**src/rtl/riscv_pkg.sv**
```systemverilog
// Types and constants shared by the fetch stage and its next-PC helper.
package riscv_pkg;

    localparam int XLEN    = 32;
    localparam int PC_STEP = 4;

    typedef enum logic [1:0] {
        FETCH    = 2'd0,
        WAIT_RSP = 2'd1,
        EXEC     = 2'd2
    } fetch_state_t;

endpackage

```
**src/rtl/fetch_unit_next_pc_sel.sv**
```systemverilog
// Next-PC selection: sequential PC, taken branch target (bit 0 cleared),
// or the trap vector when a taken target is not word aligned.
module next_pc_sel
    import riscv_pkg::*;
#(
    parameter logic [XLEN-1:0] TRAP_PC = 32'h0000_0100
) (
    input  logic [XLEN-1:0] pc,
    input  logic            NextPCSrc,
    input  logic [XLEN-1:0] branch_target,
    output logic [XLEN-1:0] next_pc,
    output logic            misalign
);

    logic [XLEN-1:0] target;

    // JALR semantics: the LSB of a computed target is always discarded.
    assign target   = {branch_target[XLEN-1:1], 1'b0};
    assign misalign = NextPCSrc & target[1];

    always_comb begin
        next_pc = pc + XLEN'(PC_STEP);
        if (NextPCSrc) begin
            next_pc = misalign ? TRAP_PC : target;
        end
    end

endmodule

```
**src/rtl/fetch_unit.sv**
```systemverilog
// Instruction fetch / PC stage: requests instructions, holds them for decode
// and selects the next PC when the current instruction retires.
module fetch_unit
    import riscv_pkg::*;
#(
    parameter logic [XLEN-1:0] RESET_PC = 32'h0000_0000,
    parameter logic [XLEN-1:0] TRAP_PC  = 32'h0000_0100
) (
    input  logic            clk,
    input  logic            rst_n,
    output logic            imem_req_valid,
    input  logic            imem_req_ready,
    output logic [XLEN-1:0] imem_addr,
    input  logic            imem_rsp_valid,
    input  logic [XLEN-1:0] imem_rsp_data,
    output logic [XLEN-1:0] instr,
    output logic [XLEN-1:0] instr_pc,
    output logic            instr_valid,
    input  logic            retire,
    input  logic            NextPCSrc,
    input  logic [XLEN-1:0] branch_target,
    output logic            trap,
    output logic [XLEN-1:0] trap_epc,
    output logic [XLEN-1:0] instret
);

    fetch_state_t    state_q, state_d;
    logic [XLEN-1:0] pc_q, pc_d;
    logic [XLEN-1:0] instr_q, instr_d;
    logic [XLEN-1:0] instr_pc_q, instr_pc_d;
    logic            instr_valid_q, instr_valid_d;
    logic            trap_q, trap_d;
    logic [XLEN-1:0] trap_epc_q, trap_epc_d;
    logic [XLEN-1:0] instret_q, instret_d;

    logic [XLEN-1:0] sel_next_pc;
    logic            sel_misalign;

    next_pc_sel #(
        .TRAP_PC(TRAP_PC)
    ) u_next_pc_sel (
        .pc           (pc_q),
        .NextPCSrc    (NextPCSrc),
        .branch_target(branch_target),
        .next_pc      (sel_next_pc),
        .misalign     (sel_misalign)
    );

    always_ff @(posedge clk or negedge rst_n) begin
        if (!rst_n) begin
            state_q       <= FETCH;
            pc_q          <= RESET_PC;
            instr_q       <= '0;
            instr_pc_q    <= '0;
            instr_valid_q <= 1'b0;
            trap_q        <= 1'b0;
            trap_epc_q    <= '0;
            instret_q     <= '0;
        end else begin
            state_q       <= state_d;
            pc_q          <= pc_d;
            instr_q       <= instr_d;
            instr_pc_q    <= instr_pc_d;
            instr_valid_q <= instr_valid_d;
            trap_q        <= trap_d;
            trap_epc_q    <= trap_epc_d;
            instret_q     <= instret_d;
        end
    end

    always_comb begin
        state_d       = state_q;
        pc_d          = pc_q;
        instr_d       = instr_q;
        instr_pc_d    = instr_pc_q;
        instr_valid_d = instr_valid_q;
        trap_d        = 1'b0;
        trap_epc_d    = trap_epc_q;
        instret_d     = instret_q;

        case (state_q)
            FETCH: begin
                if (imem_req_ready) begin
                    state_d = WAIT_RSP;
                end
            end
            WAIT_RSP: begin
                if (imem_rsp_valid) begin
                    instr_d       = imem_rsp_data;
                    instr_pc_d    = pc_q;
                    instr_valid_d = 1'b1;
                    state_d       = EXEC;
                end
            end
            EXEC: begin
                // A trapping instruction still counts as retired.
                if (retire) begin
                    pc_d          = sel_next_pc;
                    trap_d        = sel_misalign;
                    instret_d     = instret_q + 1'b1;
                    instr_valid_d = 1'b0;
                    state_d       = FETCH;
                    if (sel_misalign) begin
                        trap_epc_d = instr_pc_q;
                    end
                end
            end
            default: begin
                state_d = FETCH;
            end
        endcase
    end

    // Gated by rst_n so no request is visible while reset is held.
    assign imem_req_valid = rst_n && (state_q == FETCH);
    assign imem_addr      = pc_q;
    assign instr          = instr_q;
    assign instr_pc       = instr_pc_q;
    assign instr_valid    = instr_valid_q;
    assign trap           = trap_q;
    assign trap_epc       = trap_epc_q;
    assign instret        = instret_q;

endmodule

```
**config.mk**
```make
export PLATFORM = asap7
export DESIGN_NAME = fetch_unit
export DESIGN_NICKNAME = d
export VERILOG_FILES = /design/src/rtl/riscv_pkg.sv /design/src/rtl/fetch_unit_next_pc_sel.sv /design/src/rtl/fetch_unit.sv
export SDC_FILE = /design/constraint.sdc
export NUM_CORES = 1
export LEC_CHECK = 0
export ABC_AREA = 1
export BUFFER_PORTS_ARGS = -buffer_cell BUFx2_ASAP7_75t_R
export CORE_AREA = 1.5 1.5 26.8 16.9
export CORNER = BC
export CTS_BUF_LIST = BUFx4_ASAP7_75t_R BUFx8_ASAP7_75t_R
export CTS_CLUSTER_SIZE = 8
export DETAILED_ROUTE_END_ITERATION = 10
export DIE_AREA = 0 0 28.3 18.4
export SYNTH_ARGS = -nofsm -noshare
export SYNTH_HDL_FRONTEND = slang
export SYNTH_SLANG_ARGS = --single-unit
```
**constraint.sdc**
```tcl
# times in ps, capacitances in fF
create_clock -name clk -period 222 [get_ports clk]
set_input_delay 11.1 -clock clk [delete_from_list [all_inputs] [get_ports clk]]
set_output_delay 11.1 -clock clk [all_outputs]
set_load 2 [all_outputs]
```
==> flow_summary.toml, run 1 <==
[worst_setup_path]
worst_path_most_repeated_cell = "NOR2x2"
startpoint_type = "flop"
cp-end-kind = "flop"
worst_ep_required_time_ps = 259
critPathMaxFanout = 6
crit_chain = "NOR2x2, NAND2x1, NOR2x2, NAND2x2, INVx4, OA21x2, OAI22x1, BUFx2"
critPathSlowestCell = "DFFASRHQNx1"
path_delay_family = "simple AND/OR/NAND/NOR gates"
cp_num_buf_inv = 2
arrival_ps = 251
cp_slowest_stage_delay_ps = 57
critPathKind = "flop to flop"

[yosys]
synth_area_per_cell_um2 = 0.134
yosysWarnings = 1
synth.distinct_cells = 32
synth_async_sr_flop_share = 1.00
syn_area_um2 = 132
synth_seq_cells = 158
yosysSeqAreaShare = 0.452
postSynthCellCount = 986
synthFlopType = "DFFASRHQNx1"

[layout]
multi_input_area_um2 = 61.1
area_delta_synth_final_pct = 36.8
fillers = 2043
layout_commonest_cell = "BUFx2"
layout.nets = 1653
finalNonFillerCells = 1737
drive_gt1_frac = 0.367
regArea_um2 = 59.9
antenna_cells = 0
layout_common_cells = "BUFx2, NOR2x1, INVx1"
utilization = 0.474

[global_routing]
grt_max_degree = 65
grt_overflow = 0
grtUsageTotal = 0.0786
grt_pass1_wl_um = 5210
grt_pass1_vias = 9677

[timing]
setup_violations = 0
period_share = 0.965
slew_violations = 0
max-slew-margin-rel = 0.606
fin_skew_ps = 5.37
fin_hold_ws_ps = 1.76
tightest_slew_ps = 126
max_freq_ghz = 4.67
tns_ps = 0
hold_viol_final = 0
rsz0062_at_grt = "false"
min_period_ps = 214

[clock_tree]
root_buffer = "BUFx8"
cts_sinks = 158
cts_tree = "built"
clkSlewWorstSetupHoldPaths_ps = 16
insertion_delay_ps = 52
ctsLongestPathBuffers = 2
cts_made_buffers = 17
htreeDepth = 4

[floorplan]
die-area_um2 = 521
boundaryPins = 233
start_util = 0.347
chipWidth_um = 28.3
core.rowCount = 56
die-height_um = 18.4
core_um2 = 382

[detailed_routing]
vias = 10400
drc = 0
post_drt_wl_per_cell_um = 1.97
drtIter0Drc = 185
vias_per_cell = 6.01
totalWireLength_um = 3420
ant_nets = 0
first_pass_iters = 4

[pwr]
powerDensity_nw_per_um2 = 31400
leakage_nw = 88.6
max-vdd-ir-drop_mv = 7.85
power.total_w = 0.00569

[placement]
gp_congestion = 0.552
port_buffers = 225
place.detailed.hpwl_um = 2620
dp_cells = 1502

[outcome]
status = "finished, final reports clean"

[worst_hold_path]
hold_class = "input pin to async pin"

[flow_run]
cap_violations = 0
## path summary, 6_finish.rpt
check | from | endpoint | slack [ps] | cells past startpoint
max in group asynchronous | rst_n | trap_epc[28] | 172 | 4
setup / recovery | imem_addr[10] | imem_addr[18] | 8 | 8
min in group clk | retire | state_q[1] | 4 | 5
hold reg to reg | instret[12] | instret[12] | 48 | 1
setup reg to reg | imem_addr[10] | imem_addr[18] | 8 | 8
hold / removal | rst_n | trap_epc[8] | 2 | 4
## cells by family after synthesis
family,count (synthesis),synth area share
AOI/OAI and AO/OA,209,0.165
xor gates and xnor gates,22,0.0266
other,2,0.000661
buffers and inverters,222,0.0869
DFF,158,0.452
and+or+nand+nor,373,0.268
## stage by stage
step | worst slack, ps | area [um^2]
2_1_floorplan | 25.0 | 140
3_3_place_gp | 17.3 | 160
3_5_place_dp | 13.3 | 160
4_1_cts | 2.17 | 180
5_1_grt | 2.96 | 181
6_report | 7.69 | 181
## registers in the layout, summed over array words and instances, names as in the netlist
signal       cells
imem_addr       30
instr           32
instr_pc        30
instr_valid      1
instret         32
state_q          2
trap             1
trap_epc        30
## worst reg2reg max path: stages (launching register included)
cell	delay [ps]
DFFASRHQNx1	57
NOR2x2	18
NAND2x1	25
NOR2x2	21
NAND2x2	21
INVx4	13
OA21x2	20
OAI22x1	10
BUFx2	16
## synthesized netlist by cell type (5+ instances only)
library cell / count / share of area
AND2x2: 31 / 0.020
AND3x1: 12 / 0.0079
AO21x1: 108 / 0.071
AOI21x1: 42 / 0.037
AOI22x1: 10 / 0.011
BUFx2: 34 / 0.019
BUFx3: 7 / 0.0046
DFFASRHQNx1: 158 / 0.45
INVx1: 171 / 0.056
INVx2: 5 / 0.0022
NAND2x1: 95 / 0.063
NAND3x1: 18 / 0.022
NOR2x1: 189 / 0.12
NOR2x2: 10 / 0.011
NOR3x1: 11 / 0.013
OA21x2: 13 / 0.010
OAI21x1: 24 / 0.021
OAI22x1: 5 / 0.0055
XOR2x2: 22 / 0.027
## layout make-up
cell class	instances	area share
Multi-Input combinational cell	604	0.337
Tie cell	164	0.0396
Clock inverter	15	0.0184
Sequential cell	158	0.331
Inverter	177	0.0434
Timing Repair Buffer	461	0.192
Clock buffer	17	0.0164
Tap cell	141	0.0227
## timing repair
action	4_1_cts	5_1_grt
resized for setup	0	2
setup endpoints to repair	0	2
endpoints found under the hold margin	141	0
hold buffers	198	0
setup buffers	0	5
## routing by layer
layer / wire, um / vias up / part of all wire / global-route usage
M7: 0 / - / 0 / 0
M6: 0 / 0 / 0 / 0
M5: 176 / 0 / 0.052 / 0.0256
M3: 1440 / 554 / 0.42 / 0.137
M4: 306 / 165 / 0.090 / 0.0270
M2: 1490 / 5667 / 0.44 / 0.199
M1: - / 4051 / - / -
## power by group
group	total, W	switching [W]	internal, W
combinational	0.00274	0.00140	0.00134
clock	0.000913	0.000505	0.000408
sequential	0.00204	0.000406	0.00163
Note: power is estimated with default switching activity, not from simulation.
==> run 2: changes to the inputs <==
Settings changed: CELL_PAD_IN_SITES_DETAIL_PLACEMENT set to 1, CELL_PAD_IN_SITES_GLOBAL_PLACEMENT set to 2, PLACE_DENSITY_LB_ADDON set to 0.1.
==> run 2 against run 1 <==
Global-route usage increased by 0.59 points. Sequential share of layout area barely moved. Routed wire length grew 5.9%. Clock skew shrank 0.45 ps. Critical path depth did not move. Non-clock buffer count up 4. Power is 0.15% higher. Final cell count rose by 0.23%. Combinational power barely moved. Sequential power about the same. Critical endpoint unchanged.
==> flow_summary.toml, run 2 (synthesis results as in run 1) <==
[outcome]
status = "finished, final reports clean"

[detailed_routing]
m4_length_um = 213
vias_per_cell = 6.03
vias = 10500
first_pass_iters = 4
totalWireLength_um = 3620
ant_nets = 0
post_drt_wl_per_cell_um = 2.08
m2Wirelength_um = 1670
drc = 0
wl_m3_um = 1540
drtIter0Drc = 245

[clock_tree]
root_buffer = "BUFx8"
htreeDepth = 4
ctsLongestPathBuffers = 2
cts_made_buffers = 17
clkSlewWorstSetupHoldPaths_ps = 15
cts_sinks = 158
insertion_delay_ps = 52
cts_tree = "built"

[pwr]
powerDensity_nw_per_um2 = 31500
leakage_nw = 88.6
max-vdd-ir-drop_mv = 7.03

[timing]
max_freq_ghz = 4.71
rsz0062_at_grt = "false"
period_share = 0.956
setup_ws_ps = 9.81
fin_skew_ps = 4.92
tightest_slew_ps = 152
setup_violations = 0
max-slew-margin-rel = 0.524
slew_violations = 0
hold_viol_final = 0
min_period_ps = 212
fin_hold_ws_ps = 5.00
tns_ps = 0

[worst_setup_path]
r2r_setup_slack_ps = 10
worst_ep_required_time_ps = 258
startpoint_type = "flop"
arrival_ps = 248
critPathMaxFanout = 6
rr_worst_depth = 8
cp-end-kind = "flop"
critPathKind = "flop to flop"

[layout]
layout_common_cells = "BUFx2, NOR2x1, INVx1"
area_delta_synth_final_pct = 36.6
drive_gt1_frac = 0.369
layout_commonest_cell = "BUFx2"
layout.nets = 1657
antenna_cells = 0

[floorplan]
die-height_um = 18.4
core.rowCount = 56
chipWidth_um = 28.3
core_um2 = 382
boundaryPins = 233
die-area_um2 = 521
start_util = 0.347

[global_routing]
grt_pass1_vias = 10000
grt_pass1_wl_um = 5550
grtUsageTotal = 0.0845
grt_overflow = 0
grt_max_degree = 61

[placement]
place.detailed.hpwl_um = 2760
dp_slack_ps = 17.0
port_buffers = 225
gp_congestion = 0.554

[worst_hold_path]
holdPathStages = 5
hold_class = "input pin to flop"

[flow_run]
cap_violations = 0
[run 2: cell types whose count changed in the layout (fill, tap and decap cells not counted), sizes merged]
| cell | before | now |
|---|---|---|
| CKINVDC | 8 | 6 |
| INV | 184 | 186 |
| BUF | 478 | 482 |
[run 2: area by class of cell]
cell class / count / area (um^2)
clock buffers: 17 / 2.97
clock inverters: 15 / 2.81
fillers: 2771 / 201
inverters: 177 / 7.86
multi-input cells: 604 / 61.1
flip-flops and latches: 158 / 59.9
well taps: 141 / 4.11
tie cells: 164 / 7.17
repair buffers: 465 / 35.1
[run 2: metrics by stage]
| stage | area [um^2] | power [W] | utilization | cells |
|---|---|---|---|---|
| finish | 181 | 0.00570 | 0.474 | 1741 |
| CTS | 180 | 0.00572 | 0.471 | 1731 |
| floorplan | 140 | 0.00379 | - | 1148 |
| global placement | 160 | 0.00458 | 0.418 | 1501 |
| detailed placement | 160 | 0.00460 | 0.418 | 1501 |
| global route | 181 | 0.00594 | 0.474 | 1741 |
[run 2: critical path, cell delays in order (launching register included)]
cell and delay, ps:
DFFASRHQNx1 54, NOR2x1 23, NAND2x1 23, NOR2x2 17, NAND2x2 19, INVx4 12
OA21x2 19, OAI22x1 10, BUFx2 17
[run 2: report_power, final]
group          switching (W)  leakage [nW]  internal, W
logic                0.00142          66.6      0.00136
clock network       0.000488          3.80     0.000400
registers           0.000406          18.3      0.00163
total                0.00231          88.6      0.00339
[run 2: what timing repair did]
item / CTS / global route
setup buffers: 0 / 10
resized for setup: 0 / 0
setup endpoints to repair: 0 / 1
hold buffers: 198 / 0
hold endpoints to repair: 113 / 0
[run 2: path summary, 6_finish.rpt]
| path | start | endpoint |
|---|---|---|
| max in group asynchronous | rst_n | instr[12] |
| min | retire | state_q[1] |
| min reg2reg | instr_valid | instr_valid |
| max | imem_addr[14] | imem_addr[18] |
| min in group asynchronous | rst_n | instret[11] |
| max reg2reg | imem_addr[14] | imem_addr[18] |
[run 2: metal layers]
metal,part of all wire,vias up,track usage
M3,0.43,464,0.150
M6,0,0,0
M1,-,4059,-
M4,0.059,191,0.0217
M5,0.054,0,0.0275
M2,0.46,5785,0.218
M7,0,-,0
==> run 3: changes to the inputs <==
Settings changed: CORE_AREA 1.5 1.5 26.8 16.9 to 1.5 1.5 28.8 15.4, DIE_AREA 0 0 28.3 18.4 to 0 0 30.3 16.9.
==> run 3 against run 2 <==
Clock skew fell by 0.13 ps. Via count increased by 1.7%. Combinational power about the same. Sequential cell count did not move. Critical endpoint unchanged. Largest power group unchanged.
==> flow_summary.toml, run 3 (synthesis results as in run 1) <==
[timing]
min_period_ps = 216
max_freq_ghz = 4.63
tightest_slew_ps = 101
rsz0062_at_grt = "false"
fin_skew_ps = 4.79
max-slew-margin-rel = 0.685
slew_violations = 0
tns_ps = 0
period_share = 0.973
hold_viol_final = 0
setup_violations = 0

[detailed_routing]
m4_length_um = 238
totalWireLength_um = 3770
drc = 0
first_pass_iters = 2
vias_per_cell = 6.20
vias = 10700
m2Wirelength_um = 1700
ant_nets = 0
wl_m3_um = 1620
drtIter0Drc = 230
post_drt_wl_per_cell_um = 2.19

[layout]
layout_common_cells = "BUFx2, NOR2x1, INVx1"
layout.nets = 1653
antenna_cells = 0
area_delta_synth_final_pct = 36.1
drive_gt1_frac = 0.367
finalNonFillerCells = 1724
fillers = 2742
layout_commonest_cell = "BUFx2"

[placement]
dp_cells = 1487
place.detailed.hpwl_um = 2850
port_buffers = 225
gp_congestion = 0.560

[clock_tree]
htreeDepth = 4
cts_tree = "built"
cts_made_buffers = 17
insertion_delay_ps = 51
clkSlewWorstSetupHoldPaths_ps = 19
cts_resized = 0
ctsLongestPathBuffers = 2
cts_sinks = 158
root_buffer = "BUFx8"

[worst_setup_path]
worst_ep_required_time_ps = 258
critPathMaxFanout = 6
rr_worst_depth = 8
r2r-end = "imem_addr[18]"
r2r_setup_slack_ps = 6
startpoint_type = "flop"
cp-end-kind = "flop"
crit_chain = "NOR2x1, NAND2x1, NOR2x2, NAND2x2, INVx4, OA21x2, OAI22x1, BUFx2"
critPathKind = "flop to flop"
r2r-start = "imem_addr[13]"
critPathSlowestCell = "DFFASRHQNx1"
cp_slowest_stage_delay_ps = 57
arrival_ps = 252

[floorplan]
die-height_um = 16.9
start_util = 0.353
core_um2 = 376
boundaryPins = 233
core.rowCount = 51
die-area_um2 = 512
chipWidth_um = 30.3

[global_routing]
grt_pass1_vias = 10300
grt_pass1_wl_um = 5700
grt_max_degree = 51
grtUsageTotal = 0.0892
grt_overflow = 0

[pwr]
leakage_nw = 88.3
p_sw_frac = 0.405
seqPwrFrac = 0.357
powerDensity_nw_per_um2 = 31700
intPower_w = 0.00340
max-vdd-ir-drop_mv = 10.5
p_sw_w = 0.00232
power.total_w = 0.00572
clockPowerShare = 0.160
power.share.combinational = 0.483

[worst_hold_path]
hold_path_end = "instr[27]"
hold_class = "input pin to flop"
min-delay-start = "imem_rsp_data[27]"
holdPathStages = 5

[outcome]
status = "finished, final reports clean"

[flow_run]
cap_violations = 0
==> run 3: cell count changes in the layout (fill, tap and decap cells not counted), sizes merged <==
| cell | change |
|---|---|
| BUF | -2 |
| INV | -2 |
==> run 3: layout make-up <==
type                    instances  area [um^2]  share of cell area
clock inverters                13         2.70              0.0150
well taps                     128         3.73              0.0207
tie cells                     164         7.17              0.0398
repair buffers                461         34.6               0.192
flip-flops and latches        158         59.9               0.332
inverters                     177         7.86              0.0436
clock buffers                  19         3.25              0.0180
multi-input cells             604         61.1               0.339
==> run 3: per-stage QoR <==
step / area [um^2] / hold slack, ps / setup WS (ps) / util
finish: 180 / 6.57 / 5.89 / 0.480
global route: 180 / 2.44 / 0.943 / 0.480
CTS: 180 / 1.35 / 2.96 / 0.478
detailed placement: 159 / 26.0 / 15.9 / 0.424
global placement: 159 / 25.9 / 19.9 / 0.424
floorplan: 140 / -5.80 / 25.0 / -
==> run 3: how the worst max path moves through the flow <==
stage	startpoint	to	slack (ps)
CTS	imem_addr[3]	imem_addr[18]	3
finish	imem_addr[13]	imem_addr[18]	6
detailed placement	imem_addr[3]	imem_addr[22]	16
floorplan	instret[7]	instret[15]	25
global placement	imem_addr[3]	imem_addr[25]	20
global route	imem_addr[13]	imem_addr[18]	0.9
==> run 3: power by group through the flow <==
| stage | logic, W | clock network, W | registers [W] |
|---|---|---|---|
| floorplan | 0.00177 | 0 | 0.00202 |
| global placement | 0.00251 | 0 | 0.00207 |
| detailed placement | 0.00253 | 0 | 0.00207 |
| CTS | 0.00276 | 0.000934 | 0.00205 |
| global route | 0.00291 | 0.000967 | 0.00207 |
| finish | 0.00276 | 0.000918 | 0.00204 |
==> run 3: critical path: cells and delay by family (launching register included) <==
family / cells / cell delay (ps)
buffers and inverters: 2 / 30
AOI/OAI and AO/OA: 2 / 30
DFF: 1 / 57
and+or+nand+nor: 4 / 80
==> run 3: metal layers <==
| metal | GRT usage | vias to the layer above | part of all wire |
|---|---|---|---|
| M4 | 0.0251 | 208 | 0.063 |
| M3 | 0.162 | 520 | 0.43 |
| M7 | 0 | - | 0 |
| M1 | - | 4051 | - |
| M2 | 0.221 | 5903 | 0.45 |
| M6 | 0 | 0 | 0 |
| M5 | 0.0300 | 0 | 0.057 |
==> run 3: what timing repair did <==
action	CTS	global route
setup endpoints to repair	0	1
setup buffers	0	8
endpoints found under the hold margin	222	0
hold buffers	197	0
